`config.mk`:
```
export PLATFORM = asap7
export DESIGN_NAME = cmd_frame_decoder
export DESIGN_NICKNAME = d
export VERILOG_FILES = /design/src/rtl/cmd_pkg.sv /design/src/rtl/sat_cnt16.sv /design/src/rtl/cmd_frame_decoder.sv
export SDC_FILE = /design/constraint.sdc
export NUM_CORES = 1
export LEC_CHECK = 0
export ABC_CLOCK_PERIOD_IN_PS = 1010
export BUFFER_PORTS_ARGS = -buffer_cell BUFx2_ASAP7_75t_R
export CAP_MARGIN = 15
export CORE_MARGIN = 1
export CORE_UTILIZATION = 55
export CORNER = BC
export CTS_BUF_LIST = BUFx16f_ASAP7_75t_R
export CTS_CLUSTER_DIAMETER = 25
export DETAILED_ROUTE_END_ITERATION = 10
export HOLD_SLACK_MARGIN = 12.0
export PLACE_DENSITY = 0.84
export RECOVER_POWER = 50
export SLEW_MARGIN = 30
export SYNTH_ARGS = -nofsm -noshare
export SYNTH_HDL_FRONTEND = slang
export SYNTH_SLANG_ARGS = --single-unit
```
`constraint.sdc`:
```
# times in ps, capacitances in fF
create_clock -name clk_in -period 1010 [get_ports clk_in]
set_input_delay 50.5 -clock clk_in [delete_from_list [all_inputs] [get_ports clk_in]]
set_output_delay 50.5 -clock clk_in [all_outputs]
set_load 2 [all_outputs]
```
`src/rtl/cmd_pkg.sv`:
```
// Shared definitions for the telecommand frame decoder.
// Holds default header bytes, the writable register address window,
// error codes, the decoder state encoding, the register-write payload
// type and the frame checksum helper.
package cmd_pkg;

  localparam int unsigned BYTE_W = 8;
  localparam int unsigned DATA_W = 16;
  localparam int unsigned ERR_W  = 2;

  localparam logic [BYTE_W-1:0] HDR0_DEF = 8'hEB;
  localparam logic [BYTE_W-1:0] HDR1_DEF = 8'h90;

  // Decoded address window of the configuration register bank
  localparam logic [BYTE_W-1:0] ADDR_MIN = 8'h02;
  localparam logic [BYTE_W-1:0] ADDR_MAX = 8'h15;

  typedef logic [ERR_W-1:0] err_code_t;

  localparam err_code_t ERR_NONE = 2'b00;
  localparam err_code_t ERR_CSUM = 2'b01;
  localparam err_code_t ERR_TOUT = 2'b10;
  localparam err_code_t ERR_ADDR = 2'b11;

  typedef enum logic [2:0] {
    ST_IDLE = 3'd0,
    ST_H1   = 3'd1,
    ST_AD   = 3'd2,
    ST_DH   = 3'd3,
    ST_DL   = 3'd4,
    ST_CS   = 3'd5
  } state_t;

  // Register write payload as seen by the register bank
  typedef struct packed {
    logic [BYTE_W-1:0] addr;
    logic [DATA_W-1:0] data;
  } reg_wr_t;

  // Frame checksum: modulo-256 sum of address and both data bytes
  function automatic logic [BYTE_W-1:0] frame_csum(
    input logic [BYTE_W-1:0] addr,
    input logic [BYTE_W-1:0] dh,
    input logic [BYTE_W-1:0] dl
  );
    return BYTE_W'(addr + dh + dl);
  endfunction

endpackage

```
`src/rtl/sat_cnt16.sv`:
```
// 16-bit counter that increments on enable and sticks at all-ones.
// Ports:
//   clk_in - clock
//   rst_in - synchronous active-high reset, clears the count
//   inc    - increment enable for this cycle
//   cnt    - registered count value
module sat_cnt16 (
  input  logic        clk_in,
  input  logic        rst_in,
  input  logic        inc,
  output logic [15:0] cnt
);

  localparam int unsigned CNT_W = 16;
  localparam logic [CNT_W-1:0] CNT_MAX = '1;

  // Saturating count register
  always_ff @(posedge clk_in) begin
    if (rst_in) begin
      cnt <= '0;
    end else if (inc && (cnt != CNT_MAX)) begin
      cnt <= cnt + CNT_W'(1);
    end
  end

endmodule

```
`src/rtl/cmd_frame_decoder.sv`:
```
// Byte-level telecommand frame decoder feeding the config register bank.
// Frames are HDR0 HDR1 ADDR DH DL CS with CS = ADDR+DH+DL mod 256.
// Accepted frames produce a one-cycle register write; rejected or
// timed-out frames bump the error counter and the sticky error code.
// Ports:
//   clk_in            - clock
//   rst_in            - synchronous active-high reset
//   byte_vld_in       - one-cycle strobe for a received byte
//   byte_in           - received byte
//   wr_out            - one-cycle register write strobe
//   wr_addr_out       - last accepted register address
//   data_out          - last accepted register data
//   frame_ok_cnt_out  - accepted frame count (saturating)
//   frame_err_cnt_out - rejected frame count (saturating)
//   err_code_out      - last error code
module cmd_frame_decoder
  import cmd_pkg::*;
#(
  parameter int unsigned      TIMEOUT_CYC = 5000,
  parameter logic [7:0]       HDR0        = HDR0_DEF,
  parameter logic [7:0]       HDR1        = HDR1_DEF
) (
  input  logic        clk_in,
  input  logic        rst_in,
  input  logic        byte_vld_in,
  input  logic [7:0]  byte_in,
  output logic        wr_out,
  output logic [7:0]  wr_addr_out,
  output logic [15:0] data_out,
  output logic [15:0] frame_ok_cnt_out,
  output logic [15:0] frame_err_cnt_out,
  output logic [1:0]  err_code_out
);

  localparam int unsigned GAP_W = (TIMEOUT_CYC > 2) ? $clog2(TIMEOUT_CYC) : 1;
  localparam logic [GAP_W-1:0] GAP_LAST = GAP_W'(TIMEOUT_CYC - 1);

  state_t            state_q, state_d;
  logic [GAP_W-1:0]  gap_q, gap_d;
  reg_wr_t           shadow_q, shadow_d;
  logic              wr_q, wr_d;
  reg_wr_t           out_q, out_d;
  err_code_t         err_code_q, err_code_d;
  logic              ok_inc_c;
  logic              err_inc_c;
  logic              in_frame_c;
  logic              addr_ok_c;

  assign in_frame_c = (state_q == ST_AD) || (state_q == ST_DH) ||
                      (state_q == ST_DL) || (state_q == ST_CS);
  assign addr_ok_c  = (shadow_q.addr >= ADDR_MIN) && (shadow_q.addr <= ADDR_MAX);

  // State and datapath registers
  always_ff @(posedge clk_in) begin
    if (rst_in) begin
      state_q    <= ST_IDLE;
      gap_q      <= '0;
      shadow_q   <= '0;
      wr_q       <= 1'b0;
      out_q      <= '0;
      err_code_q <= ERR_NONE;
    end else begin
      state_q    <= state_d;
      gap_q      <= gap_d;
      shadow_q   <= shadow_d;
      wr_q       <= wr_d;
      out_q      <= out_d;
      err_code_q <= err_code_d;
    end
  end

  // Next-state, frame evaluation and timeout
  always_comb begin
    state_d    = state_q;
    gap_d      = gap_q;
    shadow_d   = shadow_q;
    wr_d       = 1'b0;
    out_d      = out_q;
    err_code_d = err_code_q;
    ok_inc_c   = 1'b0;
    err_inc_c  = 1'b0;

    if (byte_vld_in) begin
      // A byte always wins over a timeout on the same cycle
      gap_d = '0;
      case (state_q)
        ST_IDLE: begin
          if (byte_in == HDR0) state_d = ST_H1;
        end
        ST_H1: begin
          // Repeated HDR0 keeps us waiting for HDR1 (resync)
          if (byte_in == HDR1) begin
            state_d = ST_AD;
          end else if (byte_in != HDR0) begin
            state_d = ST_IDLE;
          end
        end
        ST_AD: begin
          shadow_d.addr = byte_in;
          state_d       = ST_DH;
        end
        ST_DH: begin
          shadow_d.data[15:8] = byte_in;
          state_d             = ST_DL;
        end
        ST_DL: begin
          shadow_d.data[7:0] = byte_in;
          state_d            = ST_CS;
        end
        ST_CS: begin
          state_d = ST_IDLE;
          if (byte_in != frame_csum(shadow_q.addr, shadow_q.data[15:8], shadow_q.data[7:0])) begin
            err_inc_c  = 1'b1;
            err_code_d = ERR_CSUM;
          end else if (!addr_ok_c) begin
            err_inc_c  = 1'b1;
            err_code_d = ERR_ADDR;
          end else begin
            ok_inc_c = 1'b1;
            wr_d     = 1'b1;
            out_d    = shadow_q;
          end
        end
        default: begin
          state_d = ST_IDLE;
        end
      endcase
    end else if (in_frame_c) begin
      if (gap_q == GAP_LAST) begin
        state_d    = ST_IDLE;
        gap_d      = '0;
        err_inc_c  = 1'b1;
        err_code_d = ERR_TOUT;
      end else begin
        gap_d = gap_q + GAP_W'(1);
      end
    end
  end

  sat_cnt16 u_ok_cnt (
    .clk_in (clk_in),
    .rst_in (rst_in),
    .inc    (ok_inc_c),
    .cnt    (frame_ok_cnt_out)
  );

  sat_cnt16 u_err_cnt (
    .clk_in (clk_in),
    .rst_in (rst_in),
    .inc    (err_inc_c),
    .cnt    (frame_err_cnt_out)
  );

  assign wr_out       = wr_q;
  assign wr_addr_out  = out_q.addr;
  assign data_out     = out_q.data;
  assign err_code_out = err_code_q;

endmodule

```
==> summary.txt, run 1 <==
Status
  – Status: complete, no violations

Clock tree
  – Cts bufs inserted: 9
  – TritonCTS Sinks: 99
  – H-tree depth: 3
  – Post-cts repair resize count: 0
  – Reg clk slew, reported paths: between 9 and 10 ps
  – Clock root buffer: BUFx16f
  – Hold buffer count at CTS: 0
  – CTS max path bufs: 2
  – Post-CTS setup buffer count: 0
  – CTS tree: done
  – Clk Latency, worst-skew pair: between 30 and 40 ps

Worst setup path
  – Path depth of the worst reg2reg path: 11
  – Worst path arrival time: a little under 500 ps
  – CP required: 1038 ps
  – Reg-to-Reg End: u_ok_cnt.cnt[0]$_SDFFE_PP0P_
  – CP Launch Type: flop
  – Crit path kind: reg -> reg
  – Reg-to-reg setup timing slack: approximately 560 ps
  – Critical R2R Launch: shadow_q[18]$_SDFFE_PP0P_
  – Critical Path End Type: flop
  – CP Max Fanout: 21

Floorplanning
  – DIE WIDTH: 13.6 um
  – Die H: between 10 and 15 um
  – Die area: around 180 um2
  – Initial core utilization: a little under three fifths
  – IO Pins: 70
  – Row count: between 40 and 50
  – Core area: between 100 and 150 um2

Detailed routing
  – Routed WL per cell: about 1.9 um
  – DRC: 0
  – Drt pass-1 iters: 4
  – Routed wire length: approximately 1.4 mm
  – Via density: 7.20
  – Final antenna-violating net count: 0
  – Vias: approximately 5200
  – Initial DRC Count: approximately 150

GRT
  – M2 Use GR: roughly a fifth
  – Tot GR Track Use: 9.34%
  – Pin count of the biggest net entering global routing: 72
  – Gr busiest metal: M2
  – Grt M4 use: under 10%
  – First-pass GRT wire length: roughly 2.2 mm
  – Overflow after GRT: 0
  – Vias in the first global route: just under 5000
  – M3 Use GR: around a fifth

STA
  – Max-slew violations: 0
  – Final period util: between 40 and 50%
  – RSZ-0062 raised after global routing: false
  – Endpoints failing hold: 0
  – Clock Skew: between 4 and 5 ps
  – Total negative setup slack: 0 ps
  – Relative slew slack: between 40% and 50%
  – Worst slew pin tran: approximately 170 ps
  – Tmin final: ~450 ps
  – Setup-failing EPs final: 0
  – FMAX: 2200 MHz

Synthesis
  – Syn. warnings: 1
  – Mapped Area: 74.0 um2
  – Synth top area cells: DFFHQNx1, NAND2x1, OA211x2
  – Avg Synthesized Cell Area: 0.126 um2
  – Prevailing post-synth register cell: DFFHQNx1
  – Synth unique cells: 36
  – Post-synthesis cell count: ~600
  – Mapped Nets: 606
  – Post-synth top area share: between 30% and 40%
  – FFs w/ async S/R, synth: 0%
  – Yosys reg bits: 99
  – Post-synth top area cell: DFFHQNx1
  – Post-synthesis sequential area ratio: between 30% and 40%

Pwr
  – P_int: around 230 uW
  – Pwr Total: slightly below 300 uW
  – Switch share: between 20% and 30%
  – Power Density: between 3000 and 4000 mW/mm2
  – Logic gate share of total power: under 10%
  – Clock share of power: 47.0%
  – P_leak: ~55 nW
  – VDD IR-drop max: about 1.5 mV
  – Net switching power: 62.5 uW
  – Part of the power in registers: between 50% and 60%

Place
  – Placer congestion estimate: about 0.55
  – Port bufs: a little under 70
  – Dpl hpwl: between 1 and 1.5 mm

Hold path
  – Worst Hold Class: in -> reg
  – Hold wc startpoint: rst_in
  – Worst Hold Endpoint: u_err_cnt.cnt[12]$_SDFFE_PP0P_
  – Hold path cells: 2

Finish
  – Most common cell after layout, fill and taps aside: DFFHQNx1
  – Filler cells: ~660
  – Antenna cell count: 0
  – Share of cells above drive strength 1: approximately 31%
  – Area of the multi-input gates: 38.5 um2
  – Layout area overhead: 11.2%
  – Nets@finish: about 660
  – FF/Latch Area: 28.9 um2
  – Most frequent cells in the layout: DFFHQNx1, INVx1, NAND2x1, BUFx2, OA211x2
  – Final core occ: between 60% and 70%

Job
  – MaxCap Viol Count: 0
[worst max-delay path: stages (launching register included)]
cell and delay [ps]:
DFFHQNx1 48, INVx1 16, FAx1 72, FAx1 43
INVx1 17, MAJx2 23, OA211x2 22, OR5x1 35
OR4x1 43, NOR3x1 66, XNOR2x2 37, AND2x2 15
[per-stage QoR]
step	worst slack [ps]	hold slack, ps	std cells	cell area (um2)
floorplan	609	37.6	587	74.0
global placement	567	38.5	711	79.1
detailed placement	559	39.1	711	79.1
CTS	559	30.4	726	82.3
global route	540	31.3	726	82.3
finish	555	31.5	726	82.3
[area by class of cell]
type / instances / area share [%]
Inverter: 95 / 5.05
Tap cell: 84 / 2.98
Clock buffer: 9 / 3.51
Multi-Input combinational cell: 363 / 46.8
Timing Repair Buffer: 70 / 6.20
Sequential cell: 99 / 35.1
Clock inverter: 6 / 0.390
[how the worst max path moves through the flow]
| stage | endpoint | slack, ps | cells after the start | from |
|---|---|---|---|---|
| finish | u_ok_cnt.cnt[0]$_SDFFE_PP0P_ | 555 | 11 | shadow_q[18]$_SDFFE_PP0P_ |
| global route | data_out[1]$_SDFFE_PP0P_ | 540 | 10 | shadow_q[18]$_SDFFE_PP0P_ |
| CTS | u_ok_cnt.cnt[15]$_SDFFE_PP0P_ | 559 | 11 | shadow_q[18]$_SDFFE_PP0P_ |
| detailed placement | u_ok_cnt.cnt[0]$_SDFFE_PP0P_ | 559 | 11 | shadow_q[18]$_SDFFE_PP0P_ |
| global placement | data_out[12]$_SDFFE_PP0P_ | 567 | 10 | shadow_q[18]$_SDFFE_PP0P_ |
| floorplan | u_ok_cnt.cnt[14]$_SDFFE_PP0P_ | 609 | 13 | shadow_q[18]$_SDFFE_PP0P_ |
[synthesized netlist by cell type (3+ instances only)]
cell,n
BUFx2,25
OR5x1,7
INVx1,95
OR2x2,10
AND4x1,5
FAx1,8
AND2x2,15
OR3x1,21
XNOR2x2,15
XOR2x2,5
AND3x1,46
OAI21x1,4
XNOR2x1,4
OA21x2,9
AO21x1,26
NAND2x1,79
DFFHQNx1,99
OR4x1,11
OA211x2,56
AOI21x1,3
NOR3x1,6
BUFx6f,3
NOR2x1,17
[power groups by stage]
stage	combinational, mW	sequential [mW]	clock [mW]
finish	0.00854	0.149	0.139
global route	0.00888	0.149	0.144
CTS	0.00853	0.149	0.140
detailed placement	0.00850	0.153	0
global placement	0.00841	0.153	0
floorplan	0.00648	0.153	0
[routing by layer]
layer	vias up	wire [um]
M7	-	0
M6	0	0
M5	0	59
M4	61	124
M3	328	666
M2	2806	504
M1	2032	-
[state kept, by name, summed over array words and instances, names as in the netlist]
name	cells
u_ok_cnt.cnt	16
wr_addr_out	8
wr_out	1
gap_q	13
state_q	3
data_out	16
err_code_out	2
u_err_cnt.cnt	16
shadow_q	24
[logic make-up after synthesis]
| kind of cell | after synthesis | share of synthesized area (%) |
|---|---|---|
| compound gates | 108 | 16.7 |
| xor+xnor | 24 | 5.28 |
| fa+ha+maj | 10 | 2.56 |
| buf+inv | 125 | 8.94 |
| flops | 99 | 39.0 |
| simple gates | 221 | 27.5 |
Power figures use the tool's default switching activity.
==> run 2, diff against run 1 <==
--- a/config.mk
+++ b/config.mk
@@ -5,7 +5,8 @@
 export SDC_FILE = /design/constraint.sdc
 export NUM_CORES = 1
 export LEC_CHECK = 0
-export ABC_CLOCK_PERIOD_IN_PS = 1010
+export ABC_AREA = 1
+export ABC_CLOCK_PERIOD_IN_PS = 470
 export BUFFER_PORTS_ARGS = -buffer_cell BUFx2_ASAP7_75t_R
 export CAP_MARGIN = 15
 export CORE_MARGIN = 1
@@ -15,7 +16,7 @@
 export CTS_CLUSTER_DIAMETER = 25
 export DETAILED_ROUTE_END_ITERATION = 10
 export HOLD_SLACK_MARGIN = 12.0
-export PLACE_DENSITY = 0.84
+export PLACE_DENSITY = 0.83
 export RECOVER_POWER = 50
 export SLEW_MARGIN = 30
 export SYNTH_ARGS = -nofsm -noshare
==> constraint.sdc (replaced) <==
# times in ps, capacitances in fF
create_clock -name clk_in -period 470 [get_ports clk_in]
set_input_delay 23.5 -clock clk_in [delete_from_list [all_inputs] [get_ports clk_in]]
set_output_delay 23.5 -clock clk_in [all_outputs]
set_load 2 [all_outputs]
==> summary.txt, run 2 <==
STA
  – Tmin final: ~440 ps
  – Endpoints failing hold: 0
  – RSZ-0062 raised after global routing: false
  – Clock Skew: around 4.5 ps
  – Setup ws final: between 20 and 30 ps
  – Max-slew violations: 0
  – Relative slew slack: 48.4%
  – FMAX: roughly 2300 MHz
  – Worst slew pin tran: about 170 ps
  – Total negative setup slack: 0 ps
  – Final period util: between 90% and 100%
  – Setup-failing EPs final: 0
  – Hold slack: around 29 ps

Clock tree
  – Cts bufs inserted: 9
  – H-tree depth: 3
  – Post-cts repair resize count: 0
  – Reg clk slew, reported paths: 10 ps
  – Clock root buffer: BUFx16f
  – TritonCTS Sinks: a little under 100
  – Clk Latency, worst-skew pair: around 40 ps
  – CTS tree: done
  – CTS max path bufs: 2

Place
  – DP Worst Slack: 9.28 ps
  – Dpl hpwl: 1.09 mm
  – Placer congestion estimate: 0.587
  – Port bufs: between 60 and 70

Detailed routing
  – Final antenna-violating net count: 0
  – Initial DRC Count: roughly 170
  – Routed wire length: around 1.4 mm
  – WL M4: ~130 um
  – Drt pass-1 iters: 2
  – Vias: roughly 5500
  – Via density: between 6 and 7
  – Routed WL per cell: about 1.7 um
  – DR WL M3: around 700 um
  – WL M2: ~550 um
  – DRC: 0

Floorplanning
  – Row count: 44
  – Initial core utilization: 56.9%
  – Core area: between 100 and 150 um2
  – Die area: 202 um2
  – IO Pins: 70
  – Die H: between 10 and 15 um
  – DIE WIDTH: 14.2 um

Worst setup path
  – Critical Path End Type: flop
  – Crit path kind: reg -> reg
  – CP Launch Type: flop
  – CP Max Fanout: 15
  – CP required: 503 ps
  – Worst path arrival time: approximately 480 ps

Synthesis
  – Post-synthesis sequential area ratio: between 30% and 40%
  – Post-synth top area share: 35.1%
  – Top cells by count, synth: INVx1, DFFHQNx1, NAND2x1, NOR2x1, AOI21x1
  – Synth top area cells: DFFHQNx1, NAND2x1, AOI21x1
  – Prevailing post-synth register cell: DFFHQNx1
  – Yosys reg bits: between 90 and 100
  – Post-synth top area cell: DFFHQNx1
  – Syn. warnings: 1
  – Post-synthesis cell count: roughly 660
  – Most frequent cell after synthesis: INVx1
  – FFs w/ async S/R, synth: 0%
  – Avg Synthesized Cell Area: roughly 0.13 um2
  – Mapped Area: 82.2 um2
  – Mapped Nets: 676
  – Synth unique cells: 35

Hold path
  – Worst Hold Class: in -> reg

GRT
  – First-pass GRT wire length: approximately 2.3 mm
  – Pin count of the biggest net entering global routing: 43
  – Overflow after GRT: 0
  – Tot GR Track Use: under 10%
  – Vias in the first global route: roughly 5200

Finish
  – Share of cells above drive strength 1: 25.8%
  – Most flop-heavy register: shadow_q
  – Antenna cell count: 0
  – Area of the multi-input gates: 45.3 um2
  – Max reg flops: 24
  – Most common cell after layout, fill and taps aside: INVx1
  – FF/Latch Area: about 29 um2
  – Nets@finish: 740
  – Most frequent cells in the layout: INVx1, DFFHQNx1, NAND2x1, BUFx2, NOR2x1
  – Final core occ: 63.9%
  – Filler cells: about 700
  – Layout area overhead: 12.3%

Job
  – MaxCap Viol Count: 0

Status
  – Status: complete, no violations

Pwr
  – VDD IR-drop max: 2.77 mV
  – P_leak: ~60 nW
  – Power Density: about 7600 mW/mm2
run 2: cell types whose count changed in the layout (fill, tap and decap cells not counted), moves of 10 or more:
cell and change:
NOR2x1 +39, OR2x2 -10, OAI21x1 +35, AOI21x1 +47, AND3x1 -24, INVx1 +31
OR3x1 -20, OA211x2 -30, XOR2x2 +28, XNOR2x2 -13
run 2: logic make-up (layout without fill, tap and decap cells):
kind of cell	after synthesis	in the layout	synth area share, %
adder cells (fa/ha/maj)	8	8	1.99
AO/OA/AOI/OAI	157	157	21.4
buffers and inverters	156	225	9.67
flip-flops	99	99	35.1
XOR/XNOR	39	39	7.68
AND/OR/NAND/NOR	198	198	24.1
run 2: worst paths after layout:
check	start	endpoint	slack [ps]	cells after the start
min reg2reg	data_out[11]$_SDFFE_PP0P_	data_out[11]$_SDFFE_PP0P_	36	1
max	shadow_q[18]$_SDFFE_PP0P_	u_ok_cnt.cnt[13]$_SDFFE_PP0P_	28	15
min	byte_vld_in	err_code_out[1]$_SDFFE_PP0P_	29	3
max reg2reg	shadow_q[18]$_SDFFE_PP0P_	u_ok_cnt.cnt[13]$_SDFFE_PP0P_	28	15
run 2: metrics by stage:
step           total power, mW  area [um2]  instances
2_1_floorplan            0.353        82.2        657
3_3_place_gp             0.358        88.2        795
3_5_place_dp             0.358        88.2        795
4_1_cts                  0.701        92.1        811
5_1_grt                  0.712        92.3        814
6_report                 0.699        92.3        814
run 2: layout make-up:
type,count,share of cell area (%)
clock inverters,5,0.395
multi-input cells,402,49.1
flip-flops and latches,99,31.3
repair buffers,78,6.37
well taps,88,2.78
inverters,131,6.27
clock buffers,11,3.82
run 2: worst max-delay path, cell delays in order (launching register included):
cell and delay, ps:
DFFHQNx1 44, INVx1 16, FAx1 95, FAx1 58, XOR2x2 30, NOR2x1 10
OAI21x1 7, NOR2x1 9, NAND2x1 13, NOR2x2 11, NAND3x2 19, NOR2x2 14
NAND2x2 29, NOR2x2 43, AOI21x1 17, NOR2x1 11
run 2: power by group:
part / leakage (nW) / total, mW / switching [mW] / internal [mW]
Combinational: 39.6 / 0.0294 / 0.0182 / 0.0111
Clock: 3.83 / 0.350 / 0.133 / 0.217
Sequential: 16.3 / 0.319 / 0.000167 / 0.319
run 2: layer usage:
layer | share of wire [%] | track usage, % | up-vias
M4 | 9.0 | 2.75 | 43
M2 | 39 | 20.5 | 2992
M6 | 0 | 0 | 0
M7 | 0 | 0 | -
M5 | 2.5 | 2.47 | 0
M3 | 50 | 17.7 | 291
M1 | - | - | 2179
run 2: what timing repair did:
action / CTS / global route
hold buffers: 0 / 0
setup buffers: 0 / 3
endpoints found under the setup margin: 0 / 15
==> run 3, diff against run 2 <==
--- a/config.mk
+++ b/config.mk
@@ -6,17 +6,17 @@
 export NUM_CORES = 1
 export LEC_CHECK = 0
 export ABC_AREA = 1
-export ABC_CLOCK_PERIOD_IN_PS = 470
+export ABC_CLOCK_PERIOD_IN_PS = 370
 export BUFFER_PORTS_ARGS = -buffer_cell BUFx2_ASAP7_75t_R
 export CAP_MARGIN = 15
 export CORE_MARGIN = 1
-export CORE_UTILIZATION = 55
+export CORE_UTILIZATION = 54
 export CORNER = BC
 export CTS_BUF_LIST = BUFx16f_ASAP7_75t_R
 export CTS_CLUSTER_DIAMETER = 25
 export DETAILED_ROUTE_END_ITERATION = 10
 export HOLD_SLACK_MARGIN = 12.0
-export PLACE_DENSITY = 0.83
+export PLACE_DENSITY = 0.85
 export RECOVER_POWER = 50
 export SLEW_MARGIN = 30
 export SYNTH_ARGS = -nofsm -noshare
==> constraint.sdc (replaced) <==
# times in ps, capacitances in fF
create_clock -name clk_in -period 370 [get_ports clk_in]
set_input_delay 18.5 -clock clk_in [delete_from_list [all_inputs] [get_ports clk_in]]
set_output_delay 18.5 -clock clk_in [all_outputs]
set_load 2 [all_outputs]
==> summary.txt, run 3 (synthesis gave the netlist of run 2 again) <==
Status
  – Status: complete, no violations

Clock tree
  – H-tree depth: 3
  – Cts bufs inserted: 9
  – Post-cts repair resize count: 0
  – CTS max path bufs: 2
  – Clk Latency, worst-skew pair: between 30 and 40 ps
  – Reg clk slew, reported paths: between 10 and 15 ps
  – TritonCTS Sinks: 99
  – CTS tree: done
  – Clock root buffer: BUFx16f

STA
  – RSZ-0062 raised after global routing: false
  – Final period util: a little over nine tenths
  – Tmin final: ~350 ps
  – Setup ws final: 16.1 ps
  – Setup-failing EPs final: 0
  – Relative slew slack: 63.2%
  – Endpoints failing hold: 0
  – Worst slew pin tran: roughly 120 ps
  – Max-slew violations: 0
  – FMAX: 2830 MHz
  – Total negative setup slack: 0 ps
  – Clock Skew: roughly 4.1 ps

Detailed routing
  – WL M4: around 130 um
  – Routed wire length: around 1.5 mm
  – DRC: 0
  – Vias: between 5000 and 6000
  – DR WL M3: around 740 um
  – Final antenna-violating net count: 0
  – Routed WL per cell: around 1.7 um
  – Via density: 6.70
  – WL M2: ~560 um
  – Initial DRC Count: 70
  – Drt pass-1 iters: 3

Finish
  – Most common cell after layout, fill and taps aside: INVx1
  – Max reg flops: 24
  – Final core occ: between 60 and 70%
  – Most frequent cells in the layout: INVx1, DFFHQNx1, BUFx2, NAND2x1, NOR2x1
  – Most flop-heavy register: shadow_q
  – Share of cells above drive strength 1: ~30%
  – Nets@finish: approximately 760
  – Antenna cell count: 0
  – Layout area overhead: 15.9%
  – Final std cell area, no fill: around 95 um2

Worst setup path
  – Critical Path End Type: flop
  – CP Launch Type: flop
  – CP required: 397 ps
  – CP Max Fanout: 19
  – Worst path arrival time: between 300 and 400 ps
  – Crit path kind: reg -> reg
  – Path depth of the worst reg2reg path: 15

GRT
  – First-pass GRT wire length: roughly 2.5 mm
  – Vias in the first global route: around 5300
  – Overflow after GRT: 0
  – Tot GR Track Use: ~8.9%
  – Pin count of the biggest net entering global routing: 37

Pwr
  – Part of the power in registers: roughly 46%
  – P_int: around 700 uW
  – Logic gate share of total power: about 4.2%
  – Power Density: approximately 9300 mW/mm2
  – P_leak: around 64 nW
  – Switch share: 21.8%
  – Clock share of power: 50.2%
  – Net switching power: around 200 uW
  – Pwr Total: 890 uW
  – VDD IR-drop max: roughly 3.8 mV

Place
  – Placer congestion estimate: between 0.5 and 0.6
  – Dpl hpwl: between 1 and 1.5 mm
  – Post-DP Area: 90.7 um2
  – DP Worst Slack: -22.5 ps
  – Port bufs: 69

Hold path
  – Hold path cells: 3
  – Worst Hold Class: in -> reg

Floorplanning
  – IO Pins: 70
  – Row count: 45
  – Initial core utilization: a little under three fifths
  – Core area: 149 um2
  – Die area: between 200 and 250 um2
  – DIE WIDTH: 14.3 um
  – Die H: roughly 14 um

Job
  – MaxCap Viol Count: 0
-- run 3: power groups by stage --
stage	clock network, mW	logic [mW]	registers (mW)
detailed placement	0	0.0371	0.417
finish	0.447	0.0373	0.406
global route	0.460	0.0389	0.405
floorplan	0	0.0307	0.417
global placement	0	0.0367	0.417
CTS	0.449	0.0372	0.406
-- run 3: cell type report --
cell class / instances / area, um2
clock buffer: 11 / 3.53
clock inverter: 5 / 0.379
fill: 699 / 53.7
inverter: 131 / 5.79
multi-input combinational: 402 / 45.8
sequential: 99 / 28.9
tap: 90 / 2.62
timing repair buffer: 100 / 8.19
-- run 3: worst max-delay path, stage by stage (launching register included) --
cell and delay [ps]:
DFFHQNx1 45, FAx1 44, BUFx3 20, NAND2x2 10, FAx1 38, XOR2x2 30
NOR2x1 10, OAI21x1 8, NOR2x1 10, NAND2x1 13, NOR2x2 11, NAND3x2 17
NOR3x1 25, BUFx6f 25, AO21x1 22, AOI21x1 12
-- run 3: path summary, 6_finish.rpt --
kind	start	endpoint	slack, ps
worst min register to register	wr_addr_out[2]$_SDFFE_PP0P_	wr_addr_out[2]$_SDFFE_PP0P_	36
worst max register to register	shadow_q[17]$_SDFFE_PP0P_	data_out[11]$_SDFFE_PP0P_	16
worst max-delay path	shadow_q[17]$_SDFFE_PP0P_	data_out[11]$_SDFFE_PP0P_	16
worst min-delay path	byte_vld_in	err_code_out[1]$_SDFFE_PP0P_	22
-- run 3: per-stage QoR --
stage,std cells,hold WS (ps)
after floorplan,657,35.1
after global placement,815,36.0
after detailed placement,815,36.3
after CTS,837,19.2
after global routing,838,22.0
final,838,22.1
-- run 3: timing repair --
action,CTS,global route
hold buffers,0,0
endpoints found under the setup margin,55,43
setup buffers,6,1
pin swaps,3,1
-- run 3: routing by layer --
layer	global-route usage, %	part of all wire, %	vias up
M7	0	0	-
M6	0	0	0
M5	2.44	2.3	0
M4	2.23	8.6	40
M3	18.5	51	290
M2	19.9	38	3065
M1	-	-	2222
